`src/rtl/mmu_arbiter.sv`:
```
// rtl/mmu_arbiter.sv - two-requester round-robin job arbiter in front of an MMU sequencer
// Optional stall watchdog enabled by defining MMU_ARB_TIMEOUT_EN.
module mmu_arbiter (
    input  logic       clk,
    input  logic       rst,
    input  logic       req0,
    input  logic       req1,
    input  logic       in_valid0,
    input  logic       in_valid1,
    input  logic [7:0] in_data0,
    input  logic [7:0] in_data1,
    input  logic       out_ready0,
    input  logic       out_ready1,
    input  logic       mmu_done,
    input  logic [7:0] mmu_data,
    output logic       gnt0,
    output logic       gnt1,
    output logic       mem_load_en,
    output logic [7:0] mem_data,
    output logic       out_valid0,
    output logic       out_valid1,
    output logic [7:0] out_data,
    output logic       mmu_rd_next,
    output logic       mmu_clear,
    output logic       busy,
    output logic       timeout_err
);

    typedef enum logic [2:0] {
        IDLE    = 3'd0,
        LOAD    = 3'd1,
        COMPUTE = 3'd2,
        DRAIN   = 3'd3,
        RELEASE = 3'd4
    } state_t;

    state_t     state;
    logic       sel;
    logic       last_served;
    logic [2:0] byte_cnt;
    logic [1:0] beat_cnt;

    logic       req_sel;
    logic       valid_sel;
    logic       ready_sel;
    logic [7:0] data_sel;
    logic       active;
    logic       accept;
    logic       drain_valid;
    logic       handshake;
    logic       timeout_hit;

    assign req_sel   = sel ? req1 : req0;
    assign valid_sel = sel ? in_valid1 : in_valid0;
    assign ready_sel = sel ? out_ready1 : out_ready0;
    assign data_sel  = sel ? in_data1 : in_data0;

    assign active = (state == LOAD) || (state == COMPUTE) || (state == DRAIN);
    assign gnt0   = active & ~sel;
    assign gnt1   = active & sel;

    // A dropping request wins over a byte offered in the same cycle: nothing moves once abort is seen.
    assign accept      = (state == LOAD) & req_sel & valid_sel;
    assign mem_load_en = accept;
    assign mem_data    = accept ? data_sel : 8'h00;

    assign drain_valid = (state == DRAIN) & req_sel;
    assign out_valid0  = drain_valid & ~sel;
    assign out_valid1  = drain_valid & sel;
    assign out_data    = drain_valid ? mmu_data : 8'h00;
    assign handshake   = drain_valid & ready_sel;
    assign mmu_rd_next = handshake;

    assign mmu_clear = (state == RELEASE);
    assign busy      = (state != IDLE);

`ifdef MMU_ARB_TIMEOUT_EN
    logic [7:0] stall_cnt;
    logic       stalled;
    logic       timeout_q;

    assign stalled     = ((state == LOAD) & ~accept) | ((state == DRAIN) & ~handshake);
    assign timeout_hit = stalled & req_sel & (stall_cnt == 8'd254);
    assign timeout_err = timeout_q;

    always_ff @(posedge clk or posedge rst) begin
        if (rst) begin
            stall_cnt <= 8'd0;
            timeout_q <= 1'b0;
        end else begin
            stall_cnt <= stalled ? stall_cnt + 8'd1 : 8'd0;
            timeout_q <= timeout_hit;
        end
    end
`else
    assign timeout_hit = 1'b0;
    assign timeout_err = 1'b0;
`endif

    always_ff @(posedge clk or posedge rst) begin
        if (rst) begin
            state       <= IDLE;
            sel         <= 1'b0;
            last_served <= 1'b1;
            byte_cnt    <= 3'd0;
            beat_cnt    <= 2'd0;
        end else begin
            case (state)
                IDLE: begin
                    byte_cnt <= 3'd0;
                    beat_cnt <= 2'd0;
                    if (req0 | req1) begin
                        sel   <= (req0 & req1) ? ~last_served : req1;
                        state <= LOAD;
                    end
                end
                LOAD: begin
                    if (!req_sel || timeout_hit) begin
                        state <= RELEASE;
                    end else if (accept) begin
                        byte_cnt <= byte_cnt + 3'd1;
                        if (byte_cnt == 3'd7) begin
                            state <= COMPUTE;
                        end
                    end
                end
                COMPUTE: begin
                    if (!req_sel) begin
                        state <= RELEASE;
                    end else if (mmu_done) begin
                        state <= DRAIN;
                    end
                end
                DRAIN: begin
                    if (!req_sel || timeout_hit) begin
                        state <= RELEASE;
                    end else if (handshake) begin
                        beat_cnt <= beat_cnt + 2'd1;
                        if (beat_cnt == 2'd3) begin
                            state <= RELEASE;
                        end
                    end
                end
                RELEASE: begin
                    last_served <= sel;
                    state       <= IDLE;
                end
                default: state <= IDLE;
            endcase
        end
    end

endmodule
```
`config.mk`:
```
export PLATFORM = ihp-sg13g2
export DESIGN_NAME = mmu_arbiter
export DESIGN_NICKNAME = d
export VERILOG_FILES = /design/src/rtl/mmu_arbiter.sv
export SDC_FILE = /design/constraint.sdc
export NUM_CORES = 1
export LEC_CHECK = 0
export BUFFER_PORTS_ARGS = -buffer_cell sg13g2_buf_2
export CAP_MARGIN = 40
export CORE_MARGIN = 20
export CORE_UTILIZATION = 30
export DETAILED_ROUTE_END_ITERATION = 7
export PLACE_DENSITY = 0.63
export SLEW_MARGIN = 15
export SYNTH_ARGS = -nofsm -noshare
export SYNTH_HDL_FRONTEND = slang
export SYNTH_SLANG_ARGS = --single-unit
```
`constraint.sdc`:
```
create_clock -name clk -period 1.33 [get_ports clk]
set_input_delay 0.133 -clock clk [delete_from_list [all_inputs] [get_ports clk]]
set_output_delay 0.133 -clock clk [all_outputs]
set_load 0.01 [all_outputs]
```
`ihp-sg13g2_excerpts/config.mk`:
```
# Excerpt of ihp-sg13g2/config.mk
# The design's config.mk overrides what is set with ?=.
export DONT_USE_CELLS += \
sg13g2_lgcp_1 \
sg13g2_sighold \
sg13g2_slgcp_1 \
sg13g2_dfrbp_2
export CORE_MARGIN ?= 17.5
export PLACE_DENSITY ?= 0.65
export MIN_ROUTING_LAYER    ?= Metal2
export MAX_ROUTING_LAYER    ?= Metal5
```
`ihp-sg13g2_excerpts/tech.lef`:
```
# Excerpt of ihp-sg13g2/lef/sg13g2_tech.lef
LAYER Metal1
  TYPE ROUTING ;
  DIRECTION HORIZONTAL ;
  PITCH 0.42 ;
  WIDTH 0.16 ;
END Metal1
LAYER Metal2
  TYPE ROUTING ;
  DIRECTION VERTICAL ;
  PITCH 0.48 ;
  WIDTH 0.20 ;
END Metal2
LAYER Metal3
  TYPE ROUTING ;
  DIRECTION HORIZONTAL ;
  PITCH 0.42 ;
  WIDTH 0.20 ;
END Metal3
LAYER Metal4
  TYPE ROUTING ;
  DIRECTION VERTICAL ;
  PITCH 0.48 ;
  WIDTH 0.20 ;
END Metal4
LAYER Metal5
  TYPE ROUTING ;
  DIRECTION HORIZONTAL ;
  PITCH 0.42 ;
  WIDTH 0.20 ;
END Metal5
# Excerpt of ihp-sg13g2/lef/sg13g2_stdcell.lef
SITE CoreSite
  CLASS CORE ;
  SIZE 0.48 BY 3.78 ;
END CoreSite
```
`ihp-sg13g2_excerpts/setRC.tcl`:
```
# Excerpt of ihp-sg13g2/setRC.tcl
# Resistance in kohm and capacitance in pF, per um of wire. Final timing uses extracted values instead.
set_layer_rc -layer Metal2 -resistance 2.53519E-03 -capacitance 1.69121E-04
set_layer_rc -layer Metal3 -resistance 1.54329E-03 -capacitance 1.82832E-04
set_layer_rc -layer Metal4 -resistance 6.31424E-04 -capacitance 1.66454E-04
set_layer_rc -layer Metal5 -resistance 6.84051E-04 -capacitance 8.57431E-05
set_wire_rc -signal -resistance 2.07259E-03 -capacitance 1.73072E-04
set_wire_rc -clock -resistance 2.48603E-03 -capacitance 1.44812E-04
```
`ihp-sg13g2_excerpts/cells.lib`:
```
/* Excerpt of the cell library that the flow read, with its values unchanged. It holds, for a
   selection of cell families, the type with the most total area after synthesis (run 1). It also
   covers part of the worst setup path after layout (run 1). Some of that path's arcs have their
   delay table, in full. Everything else is left out. */
/* ihp-sg13g2/lib/sg13g2_stdcell_typ_1p20V_25C.lib */
library (sg13g2_stdcell_typ_1p20V_25C) {
  delay_model : table_lookup;
  capacitive_load_unit (1,pf);
  leakage_power_unit : "1pW";
  time_unit : "1ns";
  voltage_unit : "1V";
  nom_temperature : 25;
  nom_voltage : 1.2;
  operating_conditions (sg13g2_stdcell_typ_1p20V_25C) {
    process : 1;
    temperature : 25;
    voltage : 1.2;
  }
  lu_table_template (TIMING_DELAY_7x7ds1) {
    variable_1 : input_net_transition;
    variable_2 : total_output_net_capacitance;
  }
  cell (sg13g2_a21oi_1) {
    area : 9.072;
    cell_leakage_power : 114.477;
    pin (Y) {
      direction : "output";
      function : "!((A1*A2)+B1)";
      max_capacitance : 0.3;
    }
    pin (A1) {
      direction : "input";
      capacitance : 0.00301392;
    }
    pin (A2) {
      direction : "input";
      capacitance : 0.00304949;
    }
    pin (B1) {
      direction : "input";
      capacitance : 0.00287829;
    }
  }
  cell (sg13g2_and2_1) {
    area : 9.072;
    cell_leakage_power : 137.61;
    pin (X) {
      direction : "output";
      function : "(A*B)";
      max_capacitance : 0.3;
    }
    pin (A) {
      direction : "input";
      capacitance : 0.00254256;
    }
    pin (B) {
      direction : "input";
      capacitance : 0.00253612;
    }
  }
  cell (sg13g2_buf_2) {
    area : 9.072;
    pin (X) {
      direction : "output";
      function : "A";
      max_capacitance : 0.6;
      timing () {
        related_pin : "A";
        timing_sense : positive_unate;
        timing_type : combinational;
        cell_rise (TIMING_DELAY_7x7ds1) {
          index_1 ("0.0186, 0.0966, 0.174, 0.3294, 0.6408, 1.263, 2.5074");
          index_2 ("0.001, 0.0468, 0.078, 0.1296, 0.216, 0.36, 0.6");
          values ( \
            "0.0560683, 0.126202, 0.169967, 0.241918, 0.362315, 0.562233, 0.895548", \
            "0.0935084, 0.164723, 0.20844, 0.280341, 0.400506, 0.601202, 0.934418", \
            "0.117733, 0.190429, 0.234213, 0.306203, 0.42641, 0.626761, 0.960431", \
            "0.152792, 0.229717, 0.272788, 0.344359, 0.46425, 0.664215, 0.997503", \
            "0.200937, 0.287749, 0.330368, 0.401223, 0.520785, 0.719891, 1.05289", \
            "0.26609, 0.368462, 0.411913, 0.48229, 0.601108, 0.800279, 1.13212", \
            "0.354724, 0.48041, 0.528316, 0.600564, 0.719995, 0.917843, 1.24889" \
          );
        }
      }
    }
    pin (A) {
      direction : "input";
      capacitance : 0.00261926;
    }
  }
  cell (sg13g2_dfrbpq_1) {
    area : 48.9888;
    cell_leakage_power : 510.516;
    pin (Q) {
      direction : "output";
      function : "IQ";
      max_capacitance : 0.3;
    }
    pin (CLK) {
      direction : "input";
      capacitance : 0.00276968;
    }
    pin (D) {
      direction : "input";
      capacitance : 0.00141962;
    }
    pin (RESET_B) {
      direction : "input";
      capacitance : 0.00508666;
    }
    ff (IQ,IQN) {
      clear : "RESET_B'";
      clocked_on : "CLK";
      next_state : "D";
    }
  }
  cell (sg13g2_nand4_1) {
    area : 10.8864;
    pin (Y) {
      direction : "output";
      function : "!(A*B*C*D)";
      max_capacitance : 0.3;
      timing () {
        related_pin : "A";
        timing_sense : negative_unate;
        timing_type : combinational;
        cell_fall (TIMING_DELAY_7x7ds1) {
          index_1 ("0.0186, 0.0966, 0.174, 0.3294, 0.6408, 1.263, 2.5074");
          index_2 ("0.001, 0.0234, 0.039, 0.0648, 0.108, 0.18, 0.3");
          values ( \
            "0.0571422, 0.23621, 0.358715, 0.560983, 0.899797, 1.46363, 2.40448", \
            "0.0832838, 0.269501, 0.392465, 0.595222, 0.934148, 1.49842, 2.43911", \
            "0.101703, 0.302745, 0.426483, 0.629321, 0.968394, 1.53301, 2.47339", \
            "0.128065, 0.362824, 0.492718, 0.69756, 1.03638, 1.60097, 2.54196", \
            "0.166688, 0.458366, 0.607765, 0.829731, 1.17673, 1.74079, 2.68016", \
            "0.222943, 0.598115, 0.783269, 1.04512, 1.43144, 2.02012, 2.9652", \
            "0.306275, 0.798252, 1.03454, 1.36326, 1.83016, 2.50546, 3.51282" \
          );
        }
      }
    }
    pin (A) {
      direction : "input";
      capacitance : 0.00287103;
    }
    pin (B) {
      direction : "input";
      capacitance : 0.00301034;
    }
    pin (C) {
      direction : "input";
      capacitance : 0.00302907;
    }
    pin (D) {
      direction : "input";
      capacitance : 0.00299934;
    }
  }
  cell (sg13g2_nor2_1) {
    area : 7.2576;
    pin (Y) {
      direction : "output";
      function : "!(A+B)";
      max_capacitance : 0.3;
      timing () {
        related_pin : "A";
        timing_sense : negative_unate;
        timing_type : combinational;
        cell_rise (TIMING_DELAY_7x7ds1) {
          index_1 ("0.0186, 0.0966, 0.174, 0.3294, 0.6408, 1.263, 2.5074");
          index_2 ("0.001, 0.0234, 0.039, 0.0648, 0.108, 0.18, 0.3");
          values ( \
            "0.0419479, 0.172917, 0.262696, 0.410879, 0.65908, 1.07259, 1.76256", \
            "0.0656106, 0.20404, 0.294121, 0.442904, 0.691418, 1.10509, 1.79543", \
            "0.078468, 0.231196, 0.322426, 0.471306, 0.720053, 1.13415, 1.82326", \
            "0.0942048, 0.278964, 0.376611, 0.528871, 0.778382, 1.19248, 1.88214", \
            "0.113173, 0.354733, 0.468592, 0.635964, 0.89528, 1.31255, 2.0027", \
            "0.138483, 0.462657, 0.607311, 0.806095, 1.09842, 1.54006, 2.23976", \
            "0.171975, 0.607649, 0.801928, 1.06065, 1.41535, 1.92632, 2.68189" \
          );
        }
      }
    }
    pin (A) {
      direction : "input";
      capacitance : 0.00304068;
    }
    pin (B) {
      direction : "input";
      capacitance : 0.00291906;
    }
  }
}
```
== Yosys cells after proc, flatten, opt, wreduce, memory -nomap -nowiden ==
Index checks and enable logic that the tools add are counted.

* Register bits: 10
* Bits in latches: 0
* RAM bits: 0
* Memory bits (read-only): 0
* Input port bits: 33
* Output and inout port bits: 25
* Memories: 0

* Add/sub/neg operators: 2
* Multiply operators: 0
* Div/mod/pow operators: 0
* Magnitude comparators: 0
* Eq/ne operators: 16
* Shift operators: 0
* Multiplexer cells: 23
* Bitwise gates (word level): 12
* Reduce and logical (&&, ||, !) cells: 10

{| class="wikitable"
|+ Operator list
! cell !! count
|-
| 3-bit two-way mux || 11
|-
| 8-bit two-way mux || 3
|-
| 3-bit case mux with 4 select lines || 1
|-
| 2-bit != test (second input constant) || 5
|-
| 1-bit bitwise AND || 9
|-
| 3-bit != test (second input constant) || 3
|-
| 3-bit by 2-bit equality test with 1-bit output (second input constant) || 2
|-
| 3-bit equality test (second input constant) || 2
|-
| 3-bit by 2-bit != test with 1-bit output (second input constant) || 2
|-
| 3-bit case mux with 2 select lines || 1
|-
| 3-bit AND reduction || 2
|-
| 6-bit AND reduction || 1
|-
| 1-bit two-way mux || 4
|-
| 2-bit two-way mux || 2
|-
| 2-bit case mux with 2 select lines || 1
|-
| 2-bit nonzero test || 2
|-
| 3-bit by 1-bit adder with 3-bit output (second input constant) || 1
|-
| 3-bit by 1-bit equality test with 1-bit output (second input constant) || 1
|-
| 3-bit logical NOT || 1
|-
| 3-bit nonzero test || 1
|-
| 2-bit by 1-bit adder with 2-bit output (second input constant) || 1
|-
| 2-bit equality test (second input constant) || 1
|-
| 1-bit logical OR || 2
|-
| 1-bit NOT || 2
|-
| other kinds (2) || 2
|}

== Logic depth before layout (Yosys ltp) ==
Gate-level depths: netlist (run 1).

* Word-level depth: 6
* Mapped depth: 6
* Mapped depth without buffers: 5

== Worst setup path before layout (run 1) ==
No wires, ideal clock.

* Kind: reg-to-reg
* Start: register sel
* End: register state[0]
* Library setup time: 0.122 ns
* Data arrival time: 0.897 ns
* Required time: 1.208 ns
* Slack: 0.311 ns
* Stages on the path, launching flop included: 6
* Buffers on the path: 1
* Period minus slack after synthesis: 1.019 ns
* Cells stage by stage: dfrbpq_1 -> buf_8 -> mux2_2 -> and3_2 -> a221oi_1 -> mux2_1

* Longest elaborated chain between the ends: 5

{| class="wikitable"
|+ Ends and longest elaborated chain
! what !! RTL line !! text
|-
| start: declaration || 38 || <nowiki>logic sel;</nowiki>
|-
| start signal: assignment || 113 || <nowiki>sel <= (req0 & req1) ? ~last_served : req1;</nowiki>
|-
| 1-bit two-way mux || 53 || <nowiki>assign req_sel = sel ? req1 : req0;</nowiki>
|-
| 1-bit bitwise AND (on tied branches) || 63, 67 ||
|-
| 1-bit bitwise AND (on tied branches) || 63, 71 ||
|-
| 3-bit != test (no line) || -- ||
|-
| 6-bit AND reduction (no line) || -- ||
|-
| end signal: assignment || 102 || <nowiki>state <= IDLE;</nowiki>
|-
| end signal: assignment || 114 || <nowiki>state <= LOAD;</nowiki>
|-
| end signal: assignment || 119 || <nowiki>state <= RELEASE;</nowiki>
|-
| end: declaration || 37 || <nowiki>state_t state;</nowiki>
|}

Parallel ways exist; a longest one is shown, timed or not.
A chain may end at the register's enable or synchronous reset.

== Final worst setup path (run 1) ==
* Start: register sel
* End: output mem_data[0]

* Longest elaborated chain between the ends: 4

{| class="wikitable"
|+ Ends and longest elaborated chain
! what !! RTL line !! text
|-
| 1-bit two-way mux || 53 ||
|-
| 1-bit bitwise AND (2 in a row) || 63 || <nowiki>assign accept = (state == LOAD) & req_sel & valid_sel;</nowiki>
|-
| 8-bit two-way mux * || 65 || <nowiki>assign mem_data = accept ? data_sel : 8'h00;</nowiki>
|-
| end: declaration || 19 || <nowiki>output logic [7:0] mem_data,</nowiki>
|}

Mark *: on every way between the ends. The rest lies on a longest branch, timed or not.

== Cells and area after synthesis (run 1), for the excerpt's cell types ==
{| class="wikitable"
|+ Cells by type
! library cell !! count !! area (um^2)
|-
| dfrbpq_1 || 10 || 489.9
|-
| and2_1 || 16 || 145.2
|-
| a21oi_1 || 13 || 117.9
|-
| nor2_1 || 14 || 101.6
|-
| nand4_1 || 3 || 32.7
|-
| buf_2 || 1 || 9.1
|-
| types not in the excerpt (23) || 65 || 638.6
|-
| all cells || 122 || 1,534.9
|}

== Worst setup path after layout (run 1), arc by arc ==
Extracted parasitics: loads include the wires, and delays are computed at the effective capacitance, not at the whole load.

* Kind: reg-to-output
* Launch clock arrival: 0.1671 ns

{| class="wikitable"
|+ Arc by arc
! library cell !! timing arc !! transitions !! wire delay to the input (ns) !! slew at the input (ns) !! output load (pF) !! arc delay (ns)
|-
| dfrbpq_1 || CLK -> Q || rise -> fall || 0.0000 || 0.0414 || 0.0208 || 0.2136
|-
| buf_2 || A -> X || fall -> fall || 0.0002 || 0.0713 || 0.0228 || 0.1152
|-
| mux2_1 || S -> X || fall -> rise || 0.0003 || 0.0477 || 0.0090 || 0.1527
|-
| nand4_1 || A -> Y || rise -> fall || 0.0001 || 0.0521 || 0.0061 || 0.1098
|-
| buf_2 || A -> X || fall -> fall || 0.0000 || 0.1064 || 0.0387 || 0.1517
|-
| nor2_1 || A -> Y || fall -> rise || 0.0008 || 0.0727 || 0.0065 || 0.0918
|-
| buf_2 || A -> X || rise -> rise || 0.0001 || 0.0761 || 0.0133 || 0.1026
|}

* Data arrival time: 1.1062 ns
* Required time: 1.1970 ns
* Slack: 0.0908 ns

==> run_results.csv, run 1 <==
group,metric,value,unit
synth,yosys-top-cells-count,"and2_1, nor2_1, a21oi_1, inv_1, dfrbpq_1",
floorplan,dieHeight,112,um
final_layout,nNetsFinal,218,
place,gp_congestion,0.620,
worst_setup_path,path_buf_inv,3,
pwr,share_comb_of_total_power,45.2,%
pwr,p_leak,179,nW
floorplan,row_count,18,
place,dp_slack,0.176,ns
synth,ys_warn_count,1,
timing,worst_hold_slack,0.179,ns
timing,drv_fanout,0,
place,dp.cells,180,
timing,setup_violations,0,
worst_setup_path,cpLargestDelayFamily,"buffers and inverters",
timing,clock_skew,0.00140,ns
routing,via_count,982,
worst_setup_path,required,1.20,ns
final_layout,n_fill_cell,328,
worst_setup_path,cp_data_arrival_time,1.11,ns
routing,routed-wl-metal3,2040,um
timing,max_freq,0.807,GHz
routing,metal2_length,2280,um
synth,yosys.area.top_type,"dfrbpq_1",
worst_setup_path,critPathKind,"register to primary output",
grt,grt_max_degree,9,
synth,syn_inst,122,
clocking,cts-root-buf,"buf_4",
routing,drc,0,
routing,route.antenna.remaining_nets,0,
clocking,clk_pin_slew,0.04,ns
grt,busiest_layer,"Metal2",
floorplan,core_area,4830,sq um
worst_setup_path,cp_slowest_cell,"dfrbpq_1",
final_layout,antenna_cells,0,
clocking,cts-hold-fix-buffers,0,
routing,routed_wirelength,4360,um
final_layout,instances_no_fill,183,
place,placed_area,2020,sq um
timing,timing.final.crit_share,93.2,%
worst_setup_path,cp_common_cell,"buf_2",
timing,slew_viol_final,0,
pwr,p_switching,0.000448,W
timing,setup_slack,0.0909,ns
final_layout,drive_gt1_share,36.6,%
synth,yosys_register_bits,10,
worst_setup_path,path_cells,"buf_2 -> mux2_1 -> nand4_1 -> buf_2 -> nor2_1 -> buf_2",
floorplan,die_area,12400,sq um
timing,slew_headroom,90.6,%
pwr,p_clk_share,11.5,%
pwr,switching_share,34.3,%
pwr,power_density,629,nW/um^2
flow_run,drv_cap,0,
grt,grt_pass1_vias,1018,
routing,vias_per_cell,5.37,
worst_setup_path,crit_fanout,8,
routing,firstDrtPassIters,4,
grt,use_metal3,8.06,%
timing,final_hold_viol_count,0,
final_layout,area_delta_synth_final,35.2,%
final_layout,multiInputGateArea,880,sq um
pwr,ir_worst_vdd,7.42,mV
clocking,clock_sinks,10,
grt,antenna_found_initial,0,
synth,syn_area,1530,sq um
synth,synth_most_common_cell,"and2_1",
final_layout,ff_latch_area,490,sq um
worst_setup_path,slowest_delay,0.21,ns
synth,ys_types,29,
synth,seq_area_frac_synth,31.9,%
synth,synthesis.nets,155,
floorplan,start_util,31.8,%
place,io_buffers,56,
pwr,pwr-share-seq,43.3,%
clocking,tritoncts,"done",
grt,grt_first_pass_wirelength,6550,um
outcome,status,"completed",
clocking,cts_buffers,3,
worst_hold_path,min_path_type,"primary input to register",
timing,worstMarginPinSlew,0.237,ns
grt,globalRoutemetal4Util,0,%
timing,finalSetupTns,0,ns
routing,dr.first_iter.drc_count,50,
routing,wl_metal4,39,um
floorplan,ios,58,
place,dp_hpwl,3820,um
clocking,clock_latency,0.17,ns
grt,grt.metal2_usage,11.7,%
grt,grt.total_usage,4.83,%
floorplan,tap_cells,0,
timing,min_period,1.24,ns
clocking,htree_levels,1,
pwr,internal-power,0.000858,W
synth,yosysTopAreaCellShare,31.9,%
worst_setup_path,cp-start-kind,"register",
routing,routedWlPerCell,23.8,um
synth,synth-main-ff-cell,"dfrbpq_1",
clocking,cts_buffer_depth,2,
synth,avgSynthCellArea,12.6,sq um
synth,ys_top_cells_by_area,"dfrbpq_1, and2_1, a21oi_1",
grt,grt.overflow.total,0,
final_layout,fin_area,2080,sq um
floorplan,die_w,112,um
worst_setup_path,crit_path_end_kind,"primary output",
timing,rsz0062_at_grt,"no",
-- registers in the layout (all words and copies together), names as in the netlist --
register	cells
byte_cnt	3
state	3
last_served	1
sel	1
beat_cnt	2
-- logic make-up (layout without fill, tap and decap cells) --
kind of cell           after synthesis  in the layout  share of synthesized area (%)
other                                1              1                          0.473
AND/OR/NAND/NOR                     59             59                           34.4
AO/OA/AOI/OAI                       27             27                           17.8
multiplexers                         4              4                           4.85
buffers and inverters               21             82                           10.5
flip-flops                          10             10                           31.9
-- layer usage --
metal   vias to the layer above  share of wire [%]
Metal5                        -                  0
Metal4                        0               0.89
Metal3                       10                 47
Metal2                      434                 52
Metal1                      538                  -
-- cells in the final DEF, fill, tap and decap left out, types with 5 or more instances in the layout --
| master | instances |
|---|---|
| a21oi_1 | 13 |
| and2_1 | 16 |
| buf_1 | 7 |
| buf_2 | 58 |
| dfrbpq_1 | 10 |
| inv_1 | 13 |
| nand3_1 | 6 |
| nor2_1 | 14 |
| nor3_1 | 5 |
| o21ai_1 | 6 |
-- timing repair --
| action | CTS | global route |
|---|---|---|
| endpoints found under the setup margin | 1 | 16 |
| pin swaps | 0 | 1 |
| gates resized for setup | 1 | 2 |
| setup buffers | 0 | 0 |
-- power by group through the flow --
| stage | combinational [W] | clock, W | sequential (W) |
|---|---|---|---|
| final | 0.000590 | 0.000150 | 0.000566 |
| after CTS | 0.000591 | 0.000155 | 0.000564 |
| after floorplan | 0.000447 | 0 | 0.000537 |
| after global placement | 0.000568 | 0 | 0.000567 |
| after global routing | 0.000653 | 0.000165 | 0.000575 |
| after detailed placement | 0.000587 | 0 | 0.000569 |
-- cell type report --
class / instances / share of cell area, %
sequential: 10 / 23.6
clock buffer: 3 / 2.10
inverter: 14 / 3.76
timing repair buffer: 65 / 27.8
tie: 1 / 0.350
multi-input combinational: 90 / 42.4
-- final timing paths --
check / start / end / slack, ns / depth (start not counted)
min in group asynchronous: rst / byte_cnt[2]$_DFFE_PP0P_ / 0.20 / 2
min: req1 / sel$_DFFE_PP0P_ / 0.18 / 3
min reg2reg: last_served$_DFFE_PP1P_ / last_served$_DFFE_PP1P_ / 0.29 / 2
max in group asynchronous: rst / state[0]$_DFFE_PP0P_ / 0.83 / 3
max: sel$_DFFE_PP0P_ / mem_data[0] / 0.09 / 6
max reg2reg: sel$_DFFE_PP0P_ / state[0]$_DFFE_PP0P_ / 0.22 / 5
-- worst min-delay path, stage by stage --
cell and delay (ns):
buf_2 0.08, nand2_1 0.04, a22oi_1 0.05
-- through the flow --
step | utilization (%) | power, W
4_1_cts | 42.8 | 0.00131
3_3_place_gp | 41.9 | 0.00113
6_report | 42.9 | 0.00131
2_1_floorplan | - | 0.000983
5_1_grt | 42.9 | 0.00139
3_5_place_dp | 41.9 | 0.00116
Note: power is estimated with default switching activity, not from simulation.
==> run 2, diff against run 1 <==
- CAP_MARGIN: 40 -> 20
- SETUP_SLACK_MARGIN: default -> 0.1
==> run_results.csv, run 2 (synthesis gave the netlist of run 1 again) <==
group,metric,value,unit
outcome,status,"completed",
grt,grt_pass1_vias,1020,
clocking,tritoncts,"done",
clocking,cts-root-buf,"buf_4",
grt,globalRoutemetal4Util,0,%
final_layout,fin_area,2140,sq um
worst_setup_path,cp-start-kind,"register",
floorplan,dieHeight,112,um
pwr,p_leak,176,nW
routing,via_count,1009,
timing,finalSetupTns,0,ns
routing,routed_wirelength,4420,um
grt,grt.overflow.total,0,
clocking,clock_latency,0.17,ns
place,gp_congestion,0.620,
clocking,clk_pin_slew,0.04,ns
grt,grt.metal2_usage,11.7,%
worst_setup_path,critPathKind,"register to primary output",
floorplan,start_util,31.8,%
floorplan,core_area,4830,sq um
routing,vias_per_cell,5.42,
place,placed_area,2020,sq um
final_layout,fin_util,44.2,%
final_layout,final_common_cell,"buf_2",
grt,antenna_found_initial,0,
timing,timing.final.crit_share,87.5,%
grt,use_metal3,8.09,%
worst_setup_path,cp_data_arrival_time,1.03,ns
timing,slew_viol_final,0,
floorplan,die_area,12400,sq um
grt,grt_max_degree,9,
clocking,clock_sinks,10,
final_layout,antenna_cells,0,
routing,dr.first_iter.drc_count,51,
floorplan,ios,58,
routing,firstDrtPassIters,4,
timing,max_freq,0.859,GHz
place,dp_hpwl,3820,um
final_layout,final_cell_mix,"buf_2, and2_1, inv_1, a21oi_1, nor2_1",
final_layout,area_delta_synth_final,39.1,%
pwr,p_total,0.00137,W
timing,drv_fanout,0,
floorplan,tap_cells,0,
floorplan,die_w,112,um
final_layout,nNetsFinal,221,
flow_run,drv_cap,0,
timing,worstMarginPinSlew,0.237,ns
worst_setup_path,crit_fanout,8,
floorplan,row_count,18,
grt,busiest_layer,"Metal2",
final_layout,largestRegisters,"byte_cnt x3, state x3, beat_cnt x2",
clocking,htree_levels,1,
pwr,p_switching,0.000463,W
pwr,share_comb_of_total_power,46.9,%
final_layout,drive_gt1_share,39.8,%
final_layout,instances_no_fill,186,
final_layout,n_fill_cell,327,
worst_hold_path,min_path_type,"primary input to register",
timing,slew_headroom,90.5,%
pwr,power_density,640,nW/um^2
pwr,internal-power,0.000904,W
routing,route.antenna.remaining_nets,0,
routing,drc,0,
clocking,cts_buffer_depth,2,
place,io_buffers,56,
worst_setup_path,crit_path_end_kind,"primary output",
pwr,p_clk_share,10.9,%
routing,routedWlPerCell,23.8,um
clocking,cts-hold-fix-buffers,0,
worst_setup_path,required,1.20,ns
timing,min_period,1.16,ns
timing,final_hold_viol_count,0,
timing,rsz0062_at_grt,"no",
pwr,ir_worst_vdd,8.29,mV
timing,clock_skew,0.00104,ns
pwr,switching_share,33.9,%
clocking,cts_buffers,3,
grt,grt.total_usage,4.83,%
timing,setup_violations,0,
pwr,pwr-share-seq,42.2,%
place,dp.cells,180,
grt,grt_first_pass_wirelength,6550,um
## run 2: changes by cell type in the layout (fill, tap and decap cells not counted), sizes merged
cell  before  now
buf       68   71
## run 2: path summary, 6_finish.rpt
| kind | start | cells past startpoint | to | slack (ns) |
|---|---|---|---|---|
| min in group asynchronous | rst | 2 | byte_cnt[2]$_DFFE_PP0P_ | 0.20 |
| setup reg to reg | sel$_DFFE_PP0P_ | 6 | state[0]$_DFFE_PP0P_ | 0.19 |
| setup / recovery | sel$_DFFE_PP0P_ | 6 | mem_data[6] | 0.17 |
| hold / removal | req1 | 3 | sel$_DFFE_PP0P_ | 0.18 |
| hold reg to reg | last_served$_DFFE_PP1P_ | 2 | last_served$_DFFE_PP1P_ | 0.29 |
| max in group asynchronous | rst | 3 | state[0]$_DFFE_PP0P_ | 0.83 |
## run 2: worst max-delay path: stages, from the launching register on
cell and delay, ns:
dfrbpq_2 0.21, buf_8 0.09, mux2_1 0.14, nand4_1 0.12, buf_4 0.14, nor2_1 0.07
buf_2 0.10
## run 2: final cells by class
class	instances	area, sq um	area share (%)
tie	1	7.26	0.340
multi-input combinational	90	891	41.7
timing repair buffer	68	621	29.1
clock buffer	3	43.5	2.04
inverter	14	78.0	3.65
sequential	10	495	23.2
## run 2: power by group through the flow
stage          Sequential (W)  Combinational, W  Clock, W
3_3_place_gp         0.000567          0.000568         0
2_1_floorplan        0.000537          0.000447         0
3_5_place_dp         0.000569          0.000587         0
6_report             0.000576          0.000641  0.000150
4_1_cts              0.000570          0.000598  0.000155
5_1_grt              0.000584          0.000704  0.000165
## run 2: per-layer routing
layer   part of all wire (%)  wire (um)  vias up
Metal1                     -          -      547
Metal2                    52       2320      448
Metal3                    46       2050       14
Metal4                   1.3         56        0
Metal5                     0          0        -
## run 2: repair_timing
item / CTS / global route
setup buffers: 0 / 3
setup endpoints to repair: 17 / 17
pin swaps: 1 / 0
hold endpoints to repair: 0 / 0
gates resized for setup: 6 / 6
cloned: 0 / 0
## run 2: metrics by stage
stage,hold WS [ns],worst slack [ns]
2_1_floorplan,0.237,0.311
3_3_place_gp,0.283,0.242
3_5_place_dp,0.281,0.176
4_1_cts,0.178,0.0985
5_1_grt,0.187,0.0975
6_report,0.181,0.166
==> run 3, diff against run 2 <==
- REMOVE_ABC_BUFFERS: default -> 1
==> run_results.csv, run 3 (synthesis gave the netlist of run 1 again) <==
group,metric,value,unit
worst_hold_path,min_path_type,"primary input to register",
timing,clock_skew,0.00312,ns
clocking,clock_sinks,10,
timing,min_period,1.14,ns
worst_setup_path,crit_path_end_kind,"primary output",
clocking,cts_buffer_depth,2,
grt,antenna_found_initial,0,
routing,routedWlPerCell,23.9,um
clocking,cts_buffers,3,
grt,grt.overflow.total,0,
clocking,cts-root-buf,"buf_4",
worst_setup_path,cp.depth,5,
floorplan,start_util,31.8,%
final_layout,area_delta_synth_final,38.1,%
timing,worstMarginPinSlew,0.231,ns
pwr,power_density,631,nW/um^2
worst_setup_path,worstSetupStartpoint,"sel$_DFFE_PP0P_",
timing,slew_viol_final,0,
place,placed_area,2030,sq um
worst_setup_path,reg2reg_from,"sel$_DFFE_PP0P_",
worst_setup_path,reg2reg_depth,5,
timing,drv_fanout,0,
worst_setup_path,slowest_delay,0.21,ns
place,dp_hpwl,3870,um
floorplan,die_w,112,um
final_layout,final_common_cell,"buf_2",
worst_setup_path,path_buf_inv,2,
worst_setup_path,cp_data_arrival_time,1.00,ns
routing,via_count,967,
floorplan,dieHeight,112,um
timing,timing.final.crit_share,85.5,%
pwr,ir_worst_vdd,5.56,mV
outcome,status,"completed",
worst_setup_path,cp_slowest_cell,"dfrbpq_2",
clocking,clk_pin_slew,0.04,ns
timing,slew_headroom,90.8,%
final_layout,drive_gt1_share,39.2,%
grt,grt_max_degree,9,
clocking,htree_levels,1,
worst_setup_path,r2r_slack,0.20,ns
worst_setup_path,cpLargestDelayFamily,"buffers and inverters",
routing,dr.first_iter.drc_count,60,
routing,route.antenna.remaining_nets,0,
grt,grt_pass1_vias,987,
timing,final_hold_viol_count,0,
flow_run,drv_cap,0,
worst_setup_path,required,1.20,ns
final_layout,largestRegisters,"byte_cnt x3, state x3, beat_cnt x2",
place,dp_slack,0.109,ns
grt,grt_first_pass_wirelength,6520,um
timing,finalSetupTns,0,ns
floorplan,tap_cells,0,
worst_setup_path,critPathKind,"register to primary output",
pwr,p_leak,180,nW
routing,drc,0,
place,gp_congestion,0.585,
final_layout,antenna_cells,0,
timing,setup_violations,0,
routing,routed_wirelength,4440,um
worst_setup_path,path_cells,"mux2_1 -> nand4_1 -> buf_4 -> nor2_1 -> buf_2",
worst_setup_path,r2r-end,"state[0]$_DFFE_PP0P_",
floorplan,die_area,12400,sq um
clocking,clock_latency,0.17,ns
place,io_buffers,56,
pwr,p_total,0.00134,W
final_layout,final_cell_mix,"buf_2, and2_1, inv_1, a21oi_1, nor2_1",
grt,grt.total_usage,4.81,%
final_layout,fin_util,43.8,%
routing,firstDrtPassIters,4,
timing,max_freq,0.879,GHz
clocking,tritoncts,"done",
timing,setup_slack,0.193,ns
timing,rsz0062_at_grt,"yes",
worst_setup_path,crit_end,"mem_data[5]",
floorplan,ios,58,
floorplan,core_area,4830,sq um
worst_setup_path,cp-start-kind,"register",
worst_setup_path,crit_fanout,8,
routing,vias_per_cell,5.20,
final_layout,fin_area,2120,sq um
floorplan,row_count,18,
clocking,cts-hold-fix-buffers,0,
final_layout,nNetsFinal,221,
==> run 3: cell count changes in the layout (fill, tap and decap cells not counted) <==
cell      previous run  this run
buf_2               57        58
buf_8                1         0
dfrbpq_2             3         2
dfrbpq_1             7         8
==> run 3: where the power goes <==
group,total (W),internal (W),switching [W]
combinational,0.000615,0.000282,0.000333
sequential,0.000571,0.000514,0.0000570
clock,0.000152,0.0000828,0.0000686
total,0.00134,0.000879,0.000458
==> run 3: cell type report <==
type                       count  area (sq um)
tie                            1          7.26
inverter                      14          78.0
clock buffer                   3          43.5
sequential                    10           494
multi-input combinational     90           891
timing repair buffer          68           606
fill                         309          2710
==> run 3: per-stage QoR <==
step	hold WS [ns]	cells
floorplan	0.237	115
global placement	0.275	180
detailed placement	0.279	180
CTS	0.171	186
global route	0.189	186
finish	0.174	186
==> run 3: worst min-delay path, cell delays in order <==
cell and delay, ns:
buf_2 0.08, nand2_1 0.04, a22oi_1 0.05
==> run 3: layer usage <==
| layer | up-vias | track usage (%) | routed length (um) |
|---|---|---|---|
| Metal1 | 542 | - | - |
| Metal2 | 413 | 12.7 | 2520 |
| Metal3 | 12 | 7.24 | 1850 |
| Metal4 | 0 | 0.0782 | 69 |
| Metal5 | - | 0 | 0 |
==> run 3: worst min-delay path by stage <==
| stage | start | endpoint | cells past startpoint |
|---|---|---|---|
| 2_1_floorplan | req1 | sel$_DFFE_PP0P_ | 2 |
| 3_3_place_gp | last_served$_DFFE_PP1P_ | last_served$_DFFE_PP1P_ | 2 |
| 3_5_place_dp | last_served$_DFFE_PP1P_ | last_served$_DFFE_PP1P_ | 2 |
| 4_1_cts | req1 | sel$_DFFE_PP0P_ | 3 |
| 5_1_grt | req1 | sel$_DFFE_PP0P_ | 3 |
| 6_report | req1 | sel$_DFFE_PP0P_ | 3 |
==> run 3: repair_timing <==
| action | 4_1_cts | 5_1_grt |
|---|---|---|
| endpoints found under the setup margin | 17 | 17 |
| pin swaps | 1 | 1 |
| setup buffers | 3 | 0 |
| resized for setup | 1 | 7 |
